### config.mk
export PLATFORM = asap7
export DESIGN_NAME = fb_scanout_flat
export DESIGN_NICKNAME = d
export VERILOG_FILES = /design/src/rtl/vga_pkg.sv /design/src/rtl/fb_scanout_if.sv /design/src/rtl/vga_timing.sv /design/src/rtl/fb_scanout.sv /design/src/flat_wrapper.sv
export SDC_FILE = /design/constraint.sdc
export NUM_CORES = 1
export LEC_CHECK = 0
export BUFFER_PORTS_ARGS = -buffer_cell BUFx2_ASAP7_75t_R
export CAP_MARGIN = 10
export CELL_PAD_IN_SITES_DETAIL_PLACEMENT = 1
export CELL_PAD_IN_SITES_GLOBAL_PLACEMENT = 2
export CORE_UTILIZATION = 34
export CORNER = TC
export DETAILED_ROUTE_END_ITERATION = 10
export HOLD_SLACK_MARGIN = 5.0
export PLACE_DENSITY_LB_ADDON = 0.1
export SYNTH_ARGS = -nofsm -noshare
export SYNTH_HDL_FRONTEND = slang
export SYNTH_SLANG_ARGS = --single-unit
### constraint.sdc
# times in ps, capacitances in fF
create_clock -name clk_25 -period 410 [get_ports clk_25]
set_input_delay 20.5 -clock clk_25 [delete_from_list [all_inputs] [get_ports clk_25]]
set_output_delay 20.5 -clock clk_25 [all_outputs]
set_load 5 [all_outputs]
### src/rtl/vga_pkg.sv
// Shared VGA 640x480@60 raster constants and framebuffer geometry.
package vga_pkg;

  typedef logic [9:0] cnt_t;

  localparam cnt_t H_ACTIVE = 10'd640;
  localparam cnt_t H_FP     = 10'd16;
  localparam cnt_t H_SYNC   = 10'd96;
  localparam cnt_t H_BP     = 10'd48;
  localparam cnt_t H_TOTAL  = H_ACTIVE + H_FP + H_SYNC + H_BP;

  localparam cnt_t V_ACTIVE = 10'd480;
  localparam cnt_t V_FP     = 10'd10;
  localparam cnt_t V_SYNC   = 10'd2;
  localparam cnt_t V_BP     = 10'd33;
  localparam cnt_t V_TOTAL  = V_ACTIVE + V_FP + V_SYNC + V_BP;

  localparam cnt_t H_SYNC_START = H_ACTIVE + H_FP;
  localparam cnt_t H_SYNC_END   = H_SYNC_START + H_SYNC;
  localparam cnt_t V_SYNC_START = V_ACTIVE + V_FP;
  localparam cnt_t V_SYNC_END   = V_SYNC_START + V_SYNC;

  // Framebuffer geometry, shared with the filler.
  localparam int unsigned FB_W = 160;
  localparam int unsigned FB_H = 120;

endpackage

### src/rtl/fb_scanout_if.sv
// Scanout bus: framebuffer read port plus the VGA DAC pins.
interface fb_scanout_if #(
  parameter int unsigned ADDR_WIDTH = 15
);
  logic [ADDR_WIDTH-1:0] read_addr;
  logic                  pixel_in;
  logic                  hsync;
  logic                  vsync;
  logic [3:0]            vga_r;
  logic [3:0]            vga_g;
  logic [3:0]            vga_b;
  logic                  vblank;

  modport master (
    output read_addr,
    input  pixel_in,
    output hsync,
    output vsync,
    output vga_r,
    output vga_g,
    output vga_b,
    output vblank
  );

  modport slave (
    input  read_addr,
    output pixel_in,
    input  hsync,
    input  vsync,
    input  vga_r,
    input  vga_g,
    input  vga_b,
    input  vblank
  );
endinterface

### src/rtl/vga_timing.sv
// Raster counters and raw (unaligned) timing decode for 640x480@60.
module vga_timing
  import vga_pkg::*;
(
  input  logic clk_25,
  input  logic reset_n,
  output cnt_t h_cnt_o,
  output cnt_t v_cnt_o,
  output logic active_o,
  output logic hsync_n_o,
  output logic vsync_n_o,
  output logic vblank_o
);

  cnt_t h_q;
  cnt_t v_q;

  // Raster counters: h wraps every line, v advances only on the h wrap.
  always_ff @(posedge clk_25 or negedge reset_n) begin
    if (!reset_n) begin
      h_q <= '0;
      v_q <= '0;
    end else if (h_q == H_TOTAL - 10'd1) begin
      h_q <= '0;
      v_q <= (v_q == V_TOTAL - 10'd1) ? '0 : v_q + 10'd1;
    end else begin
      h_q <= h_q + 10'd1;
    end
  end

  // Timing decode straight from the counters; the top aligns it with RAM data.
  always_comb begin
    h_cnt_o   = h_q;
    v_cnt_o   = v_q;
    active_o  = (h_q < H_ACTIVE) && (v_q < V_ACTIVE);
    hsync_n_o = ~((h_q >= H_SYNC_START) && (h_q < H_SYNC_END));
    vsync_n_o = ~((v_q >= V_SYNC_START) && (v_q < V_SYNC_END));
    vblank_o  = (v_q >= V_ACTIVE);
  end

endmodule

### src/rtl/fb_scanout.sv
// QQVGA 1 bpp framebuffer scanout: 4x upscale onto 640x480@60 VGA pins.
module fb_scanout
  import vga_pkg::*;
#(
  parameter int unsigned ADDR_WIDTH = 15,
  parameter int unsigned FB_W       = vga_pkg::FB_W,
  parameter int unsigned FB_H       = vga_pkg::FB_H,
  parameter logic [11:0] FG_RGB     = 12'hFFF
) (
  input  logic         clk_25,
  input  logic         reset_n,
  fb_scanout_if.master bus
);

  cnt_t h_cnt;
  cnt_t v_cnt;
  logic active;
  logic hsync_n;
  logic vsync_n;
  logic vblank_raw;

  vga_timing u_timing (
    .clk_25    (clk_25),
    .reset_n   (reset_n),
    .h_cnt_o   (h_cnt),
    .v_cnt_o   (v_cnt),
    .active_o  (active),
    .hsync_n_o (hsync_n),
    .vsync_n_o (vsync_n),
    .vblank_o  (vblank_raw)
  );

  logic [ADDR_WIDTH-1:0] row;
  logic [ADDR_WIDTH-1:0] col;

  // Stage 0: row*160 as two shifts; blanked positions park on address 0.
  always_comb begin
    row           = ADDR_WIDTH'(v_cnt >> 2);
    col           = ADDR_WIDTH'(h_cnt >> 2);
    bus.read_addr = active ? (row << 7) + (row << 5) + col : '0;
  end

  logic active_q1;
  logic hsync_q1;
  logic vsync_q1;
  logic vblank_q1;

  // Stage 1: delay timing by the RAM's one-cycle read latency.
  always_ff @(posedge clk_25 or negedge reset_n) begin
    if (!reset_n) begin
      active_q1 <= 1'b0;
      hsync_q1  <= 1'b1;
      vsync_q1  <= 1'b1;
      vblank_q1 <= 1'b0;
    end else begin
      active_q1 <= active;
      hsync_q1  <= hsync_n;
      vsync_q1  <= vsync_n;
      vblank_q1 <= vblank_raw;
    end
  end

  logic [11:0] rgb_q;
  logic        hsync_q2;
  logic        vsync_q2;
  logic        vblank_q2;

  // Stage 2: colour map (pixel masked outside active) and register onto the pins.
  always_ff @(posedge clk_25 or negedge reset_n) begin
    if (!reset_n) begin
      rgb_q     <= '0;
      hsync_q2  <= 1'b1;
      vsync_q2  <= 1'b1;
      vblank_q2 <= 1'b0;
    end else begin
      rgb_q     <= (active_q1 && bus.pixel_in) ? FG_RGB : 12'h000;
      hsync_q2  <= hsync_q1;
      vsync_q2  <= vsync_q1;
      vblank_q2 <= vblank_q1;
    end
  end

  // Pin drive.
  always_comb begin
    {bus.vga_r, bus.vga_g, bus.vga_b} = rgb_q;
    bus.hsync  = hsync_q2;
    bus.vsync  = vsync_q2;
    bus.vblank = vblank_q2;
  end

  // The address can never leave the framebuffer.
  assert property (@(posedge clk_25) disable iff (!reset_n)
    bus.read_addr < ADDR_WIDTH'(FB_W * FB_H));

endmodule

### src/flat_wrapper.sv
// flat-port wrapper written by rule: the top's interface ports become plain ports
module fb_scanout_flat import vga_pkg::*;
#(
  parameter int unsigned ADDR_WIDTH = 15,
  parameter int unsigned FB_W       = vga_pkg::FB_W,
  parameter int unsigned FB_H       = vga_pkg::FB_H,
  parameter logic [11:0] FG_RGB     = 12'hFFF
)
  (clk_25, reset_n, bus_read_addr, bus_pixel_in, bus_hsync, bus_vsync, bus_vga_r, bus_vga_g, bus_vga_b, bus_vblank);
  fb_scanout_if #(.ADDR_WIDTH(ADDR_WIDTH)) bus_i ();
  input  logic clk_25;
  input  logic reset_n;
  output wire logic [$bits(bus_i.read_addr)-1:0] bus_read_addr;
  input wire logic [$bits(bus_i.pixel_in)-1:0] bus_pixel_in;
  output wire logic [$bits(bus_i.hsync)-1:0] bus_hsync;
  output wire logic [$bits(bus_i.vsync)-1:0] bus_vsync;
  output wire logic [$bits(bus_i.vga_r)-1:0] bus_vga_r;
  output wire logic [$bits(bus_i.vga_g)-1:0] bus_vga_g;
  output wire logic [$bits(bus_i.vga_b)-1:0] bus_vga_b;
  output wire logic [$bits(bus_i.vblank)-1:0] bus_vblank;
  assign bus_read_addr = bus_i.read_addr;
  assign bus_i.pixel_in = bus_pixel_in;
  assign bus_hsync = bus_i.hsync;
  assign bus_vsync = bus_i.vsync;
  assign bus_vga_r = bus_i.vga_r;
  assign bus_vga_g = bus_i.vga_g;
  assign bus_vga_b = bus_i.vga_b;
  assign bus_vblank = bus_i.vblank;
  fb_scanout #(.ADDR_WIDTH(ADDR_WIDTH), .FB_W(FB_W), .FB_H(FB_H), .FG_RGB(FG_RGB)) u_core (.clk_25(clk_25), .reset_n(reset_n), .bus(bus_i));
endmodule
==> metrics.md, run 1 <==
| Metric | Value |
|---|---|
| Starting density of the core | 35.0% |
| Synth area leader | DFFASRHQNx1 |
| MaxCap Viol Count | 0 |
| Worst setup margin | -53.1 ps |
| Hold Crit Class | in -> reg |
| Critical path peak fanout | 2 |
| Worst Hold Path EP | u_core.rgb_q[10] |
| # placed instances | 346 |
| HPWL after DPL | 463 µm |
| WL final | 618 µm |
| Min-delay src | bus_pixel_in |
| CTS Buf Count | 3 |
| Synth top area share | 35.1% |
| First-pass GRT wire length | 1020 µm |
| RSZ-0062 raised after global routing | true |
| Pre-CTS setup slack | -4.52 ps |
| Seq pwr share | 52.7% |
| Post-DP Area | 35.4 µm² |
| DIE AREA | 131 µm² |
| Worst path bufs/invs | 3 |
| Hold path cells | 4 |
| Via density | 5.90 |
| Largest net degree at the start of global routing | 25 |
| Fin. max-slew vios | 0 |
| Final Skew | 5.90 ps |
| Worst-path cell with the longest stage delay | DFFASRHQNx1 |
| GR Util All Layers | 5.92% |
| Root Buffer | BUFx2 |
| Worst-Margin Slew | 110 ps |
| Core area | 86.3 µm² |
| CTS max path bufs | 2 |
| R2R Setup Slk | 66 ps |
| Iter 0 DRT Violations | 43 |
| Critical path's largest stage delay | 80 ps |
| Setup-failing EPs final | 2 |
| Share of cells above drive strength 1 | 41.0% |
| Syn Area/Cell | 0.133 µm² |
| Fin cells | 361 |
| DRT Pass-1 Iters | 3 |
| Max Fclk | 2160 MHz |
| Top post-synthesis cells by area | DFFASRHQNx1 (35%), XNOR2x2 (6.4%), BUFx2 (6.0%), XOR2x2 (5.3%), OR3x1 (4.9%) |
| ANT cells | 0 |
| Clock power share | 36.2% |
| Worst Path Arrival | 443 ps |
| Outcome | finished with violations |
| Failing checks | setup timing |
| Post-DRT Antenna Nets | 0 |
| Final hold vios | 0 |
| IO buf count | 32 |
| Logic pwr share | 11.1% |
| Cell Rows | 34 |
| R2R Path Start | u_core.u_timing.h_cnt_o[4] |
| Peak supply drop | 0.00115 V |
| Pwr dens | 2630 mW/mm² |
| Seq/Total Area, Yosys | 35.1% |
| Hold_ws | 9.24 ps |
| Die Y-Extent | 11.4 µm |
| Sequence of cells on the critical path | FAx1 > BUFx3 > OAI21x1 > INVx1 > FAx1 > NOR2x1 > AO22x2 > AOI22x1 > AO211x2 > AND4x1 > AO21x2 > BUFx6f |
| Setup TNS | -100 ps |
| CTS clk-pin slew, worst paths | 52 ps |
| Net Sw Frac | 35.5% |
| Yosys warning total | 1 |
| Synth unique cells | 33 |
| Final instance area | 36.9 µm² |
| Wire length per cell | 1.71 µm |
| Grt ovf | 0 |
| Final Power | 0.0972 mW |
| FILL cells | 584 |
| Io pins | 33 |
| Number of global-route vias before repair | 2063 |
| Most common cell type on the critical path | FAx1 |
| Worst-Skew Late Latency | 54 ps |
| Critical R2R Capture | u_core.u_timing.v_cnt_o[8] |
| Final core utilization | 42.8% |
| Worst EP required | 390 ps |
| Slew headroom | 65.7% |
| Nets | 299 |
| Reg2reg path depth | 6 |
| Final min period | 463 ps |
| RePlAce Congestion | 0.558 |
| P_int | 0.0627 mW |
| H-Tree Level Count | 1 |
| Crit share post-route | 113% |
| Vias | 2131 |
| Drt drc | 0 |
| Pleak | 35.3 nW |
| Synth Register Bits | 28 |
| Crit end category | primary output |
| Post-Synthesis Cells | 227 |
| CTS tree | built |
| Switching power | 0.0345 mW |
| Mapped Area | 30.2 µm² |
| CP top delay family | compound AO/OA/AOI/OAI gates |
| Critical path type | reg -> out |
| Worst Setup Start Kind | flip-flop |
| Die Wd | 11.4 µm |
| Layout area overhead | 22.2% |
| Clock sink count | 28 |
## cell usage after synthesis
cell	instances
AOI221x1	1
TIEHIx1	1
OR3x1	17
OR2x2	6
AND3x1	9
NOR2x1	10
NAND3x1	2
FAx1	2
AND4x1	2
OA31x2	1
XNOR2x2	12
AO221x1	1
NAND2x1	12
OAI21x1	6
XNOR2x1	2
BUFx2	25
MAJx2	1
OR5x1	3
BUFx3	2
OA21x2	9
DFFASRHQNx1	28
AOI22x1	1
AO211x2	1
AND2x2	11
AND5x1	1
AO21x1	12
OA211x2	1
AO22x1	2
OR4x1	7
AOI21x1	3
INVx1	24
AOI211x1	2
XOR2x2	10
## layout make-up
cell class              instances  area (µm²)  area share (%)
repair buffers                 62        5.23            14.2
clock buffers                   3       0.219           0.592
clock inverters                 1      0.0729           0.197
well taps                      68        1.98            5.37
flip-flops and latches         28        10.6            28.7
tie cells                      28        1.22            3.32
inverters                      24        1.05            2.84
multi-input cells             147        16.5            44.8
## cell families (layout without fill, tap and decap cells)
family                   count (synthesis)  in the layout  synth area share (%)
AO/OA/AOI/OAI                           40             40                  15.5
flip-flops                              28             28                  35.1
XOR/XNOR                                24             24                  12.8
adder cells (fa/ha/maj)                  3              3                  1.79
AND/OR/NAND/NOR                         80             80                  24.5
buffers and inverters                   51             90                  10.1
other                                    1             28                 0.145
## flip-flops by register name, summed over array words and instances, names as in the netlist
register and cells:
u_core.rgb_q 1, u_core.bus.vsync 1, u_core.hsync_q1 1, u_core.u_timing.v_cnt_o 10, u_core.bus.vblank 1, u_core.vblank_q1 1, u_core.vsync_q1 1, u_core.bus.hsync 1
u_core.active_q1 1, u_core.u_timing.h_cnt_o 10
## cell usage in the layout (no fill, tap or decap), types with 2 or more instances in the layout
cell type    synthesis  final
NAND2x1             12     12
FAx1                 2      2
OR2x2                6      6
AND4x1               2      2
AND3x1               9      9
XNOR2x2             12     12
OAI21x1              6      6
NOR2x1              10     10
AOI211x1             2      2
OR3x1               17     17
OR5x1                3      3
XOR2x2              10     10
BUFx3                2     24
BUFx2               25     36
AOI21x1              3      3
OA21x2               9      9
INVx1               24     24
BUFx6f               0      5
OR4x1                7      7
XNOR2x1              2      2
NAND3x1              2      2
AO21x1              12     11
DFFASRHQNx1         28     28
TIEHIx1              1     28
AND2x2              11     11
## worst min-delay path, cell delays in order
cell	delay [ps]
BUFx2	15
BUFx2	17
BUFx2	17
AND2x2	19
## routing by layer
| layer | GRT usage, % | wire [µm] | up-vias |
|---|---|---|---|
| M4 | 1.11 | 30 | 13 |
| M2 | 15.0 | 289 | 1215 |
| M6 | 0 | 0 | 0 |
| M1 | - | - | 836 |
| M5 | 1.40 | 12 | 0 |
| M3 | 11.4 | 286 | 67 |
| M7 | 0 | 0 | - |
## what timing repair did
item / CTS / global route
setup endpoints to repair: 5 / 6
setup buffers: 5 / 1
endpoints found under the hold margin: 29 / 0
pin swaps: 9 / 9
gates resized for setup: 10 / 4
hold buffers: 7 / 0
## power by group through the flow
| stage | Sequential, mW | Clock [mW] | Combinational, mW |
|---|---|---|---|
| finish | 0.0512 | 0.0352 | 0.0108 |
| global route | 0.0513 | 0.0388 | 0.0114 |
| CTS | 0.0512 | 0.0361 | 0.0109 |
| detailed placement | 0.0533 | 0 | 0.00964 |
| global placement | 0.0533 | 0 | 0.00960 |
| floorplan | 0.0533 | 0 | 0.00723 |
## worst max path at each step
stage | slack (ps) | start | depth (start not counted) | endpoint
after floorplan | -40 | u_core.u_timing.h_cnt_o[9] | 10 | bus_read_addr[13]
after global placement | 4 | u_core.u_timing.v_cnt_o[4] | 11 | bus_read_addr[13]
after detailed placement | -5 | u_core.u_timing.v_cnt_o[4] | 11 | bus_read_addr[13]
after CTS | -57 | u_core.u_timing.h_cnt_o[9] | 12 | bus_read_addr[13]
after global routing | -76 | u_core.u_timing.v_cnt_o[4] | 12 | bus_read_addr[13]
final | -53 | u_core.u_timing.v_cnt_o[4] | 12 | bus_read_addr[13]
No activity file was read; power rests on OpenSTA's default activity.
==> inputs of run 2 (changes only) <==
ABC_AREA = 1   (was not set)
CORE_UTILIZATION = 35   (was 34)
==> run 2 against run 1 <==
The flow now finishes without violations. Synthesized area up 4.5%. Worst setup slack better by 69 ps. Sequential cell count is the same. Total power is 0.15% lower. Die area grew 1.2%. First-iteration DRC count rose by 67%. Wire length shrank 15%. Count of clock-buffer cells in the layout unchanged. Global-route usage shrank 0.72 points. Sequential power barely moved. Clock skew increased by 0.065 ps. Cell count rose by 3.0%. Critical endpoint unchanged. Largest cell class unchanged. Largest power group unchanged. Highest routed layer unchanged.
==> metrics.md, run 2 <==
| Metric | Value |
|---|---|
| Final hold vios | 0 |
| Post-Synthesis Cells | 239 |
| Setup-failing EPs final | 0 |
| Commonest non-fill, non-tap cell in the layout | INVx1 |
| GR Util All Layers | 5.20% |
| Drt drc | 0 |
| GR Util M3 | 10.6% |
| Seq/Total Area, Yosys | 33.6% |
| Synth Register Bits | 28 |
| Io pins | 33 |
| Vias | 1975 |
| Cell with the most instances after synthesis | INVx1 |
| Max Fclk | 2540 MHz |
| IO buf count | 32 |
| Core area | 86.8 µm² |
| Synth top area share | 33.6% |
| Die Y-Extent | 11.5 µm |
| Pwr dens | 2600 mW/mm² |
| Yosys warning total | 1 |
| Share of cells above drive strength 1 | 33.9% |
| Wire length per cell | 1.41 µm |
| Worst EP required | 390 ps |
| Worst Path Arrival | 373 ps |
| HPWL after DPL | 421 µm |
| Register area | 10.6 µm² |
| Grt M2 use | 12.1% |
| Crit end category | primary output |
| FILL cells | 586 |
| Pleak | 33.6 nW |
| Outcome | complete, no violations |
| Top post-synthesis cells by area | DFFASRHQNx1 (34%), XOR2x2 (12%), NOR2x1 (8.6%), INVx1 (5.7%), NAND2x1 (5.5%) |
| Setup TNS | 0 ps |
| Critical path type | reg -> out |
| Via density | 5.31 |
| Final core utilization | 43.0% |
| Iter 0 DRT Violations | 72 |
| Final instance area | 37.3 µm² |
| Mapped Area | 31.6 µm² |
| Nets | 310 |
| Worst-Margin Slew | 128 ps |
| Cell Rows | 34 |
| Grt ovf | 0 |
| DRT Pass-1 Iters | 2 |
| Synth area leader | DFFASRHQNx1 |
| CTS clk-pin slew, worst paths | 52 ps |
| Critical path peak fanout | 3 |
| Die Wd | 11.5 µm |
| Synth async-reset ratio | 100% |
| Synth Flop Type | DFFASRHQNx1 |
| CTS max path bufs | 2 |
| Final Skew | 5.96 ps |
| Worst setup margin | 16.1 ps |
| ANT cells | 0 |
| RSZ-0062 raised after global routing | true |
| Clock sink count | 28 |
| WL final | 524 µm |
| Slew headroom | 60.0% |
| H-Tree Level Count | 1 |
| Final min period | 394 ps |
| Largest net degree at the start of global routing | 25 |
| DIE AREA | 132 µm² |
| Syn Area/Cell | 0.132 µm² |
| Worst Setup Start Kind | flip-flop |
| CTS Buf Count | 3 |
| Most frequent cells in the layout | INVx1 (41), BUFx2 (40), NOR2x1 (30) |
| Grt M4 use | 1.55% |
| CTS tree | built |
| Post-DRT Antenna Nets | 0 |
| Root Buffer | BUFx2 |
| Number of global-route vias before repair | 1913 |
| Starting density of the core | 36.4% |
| Synth unique cells | 30 |
| Synth top cells by count | INVx1 (41), NOR2x1 (31), DFFASRHQNx1 (28) |
| Hold Crit Class | in -> reg |
| Crit share post-route | 96.1% |
| Multi-input logic area | 17.0 µm² |
| Final Power | 0.0970 mW |
| Post-DP Area | 35.8 µm² |
| Pre-CTS setup slack | 35.8 ps |
| RePlAce Congestion | 0.515 |
| Layer carrying the most global-route usage | M2 |
| MaxCap Viol Count | 0 |
| Layout area overhead | 18.2% |
| Peak supply drop | 0.00120 V |
| First-pass GRT wire length | 899 µm |
| Worst-Skew Late Latency | 55 ps |
| Fin. max-slew vios | 0 |
## run 2: kinds of logic after synthesis
kind of cell	share of synthesized area, %
simple gates	27.5
buf+inv	12.4
compound gates	12.4
flops	33.6
xor+xnor	12.2
fa+ha+maj	1.71
other cells	0.139
## run 2: final cells by class
type	count	share of cell area, %
multi-input combinational	148	45.7
sequential	28	28.4
clock buffer	3	0.586
tap	68	5.31
timing repair buffer	52	10.9
clock inverter	1	0.195
tie	28	3.28
inverter	44	5.62
## run 2: worst paths after layout
check / endpoint / start / slack (ps) / cells after the start
max: bus_read_addr[13] / u_core.u_timing.v_cnt_o[4] / 16 / 10
min: u_core.rgb_q[10] / bus_pixel_in / 7 / 5
max reg2reg: u_core.u_timing.v_cnt_o[1] / u_core.u_timing.h_cnt_o[7] / 84 / 6
min reg2reg: u_core.bus.vblank / u_core.vblank_q1 / 44 / 1
max in group asynchronous: u_core.u_timing.h_cnt_o[9] / reset_n / 344 / 5
min in group asynchronous: u_core.bus.hsync / reset_n / 20 / 5
## run 2: critical path, stage by stage (launching register included)
cell         delay (ps)
DFFASRHQNx1          79
FAx1                 48
INVx1                25
NOR2x2               19
FAx1                 34
AOI21x1              22
AOI21x1              20
OAI21x1              14
AND2x2               22
NOR2x1               10
BUFx3                23
## run 2: what timing repair did
item / CTS / global route
endpoints found under the hold margin: 29 / 0
resized for setup: 0 / 3
pin swaps: 1 / 6
hold buffers: 7 / 0
setup buffers: 3 / 4
endpoints found under the setup margin: 12 / 2
## run 2: stage by stage
stage               hold WS, ps  cells
floorplan                 -6.17    266
global placement           45.0    354
detailed placement         44.7    354
CTS                        8.28    368
global route               10.4    372
finish                     7.31    372
## run 2: power by group
part | total (mW) | internal, mW | switching (mW)
Combinational | 0.0107 | 0.00267 | 0.00804
Sequential | 0.0512 | 0.0512 | 0.0000402
Clock | 0.0351 | 0.00874 | 0.0263
Total | 0.0970 | 0.0626 | 0.0344
## run 2: routing by layer
metal | up-vias | routed length [µm]
M7 | - | 0
M6 | 0 | 0
M5 | 0 | 11
M4 | 16 | 27
M3 | 50 | 258
M2 | 1094 | 227
M1 | 815 | -
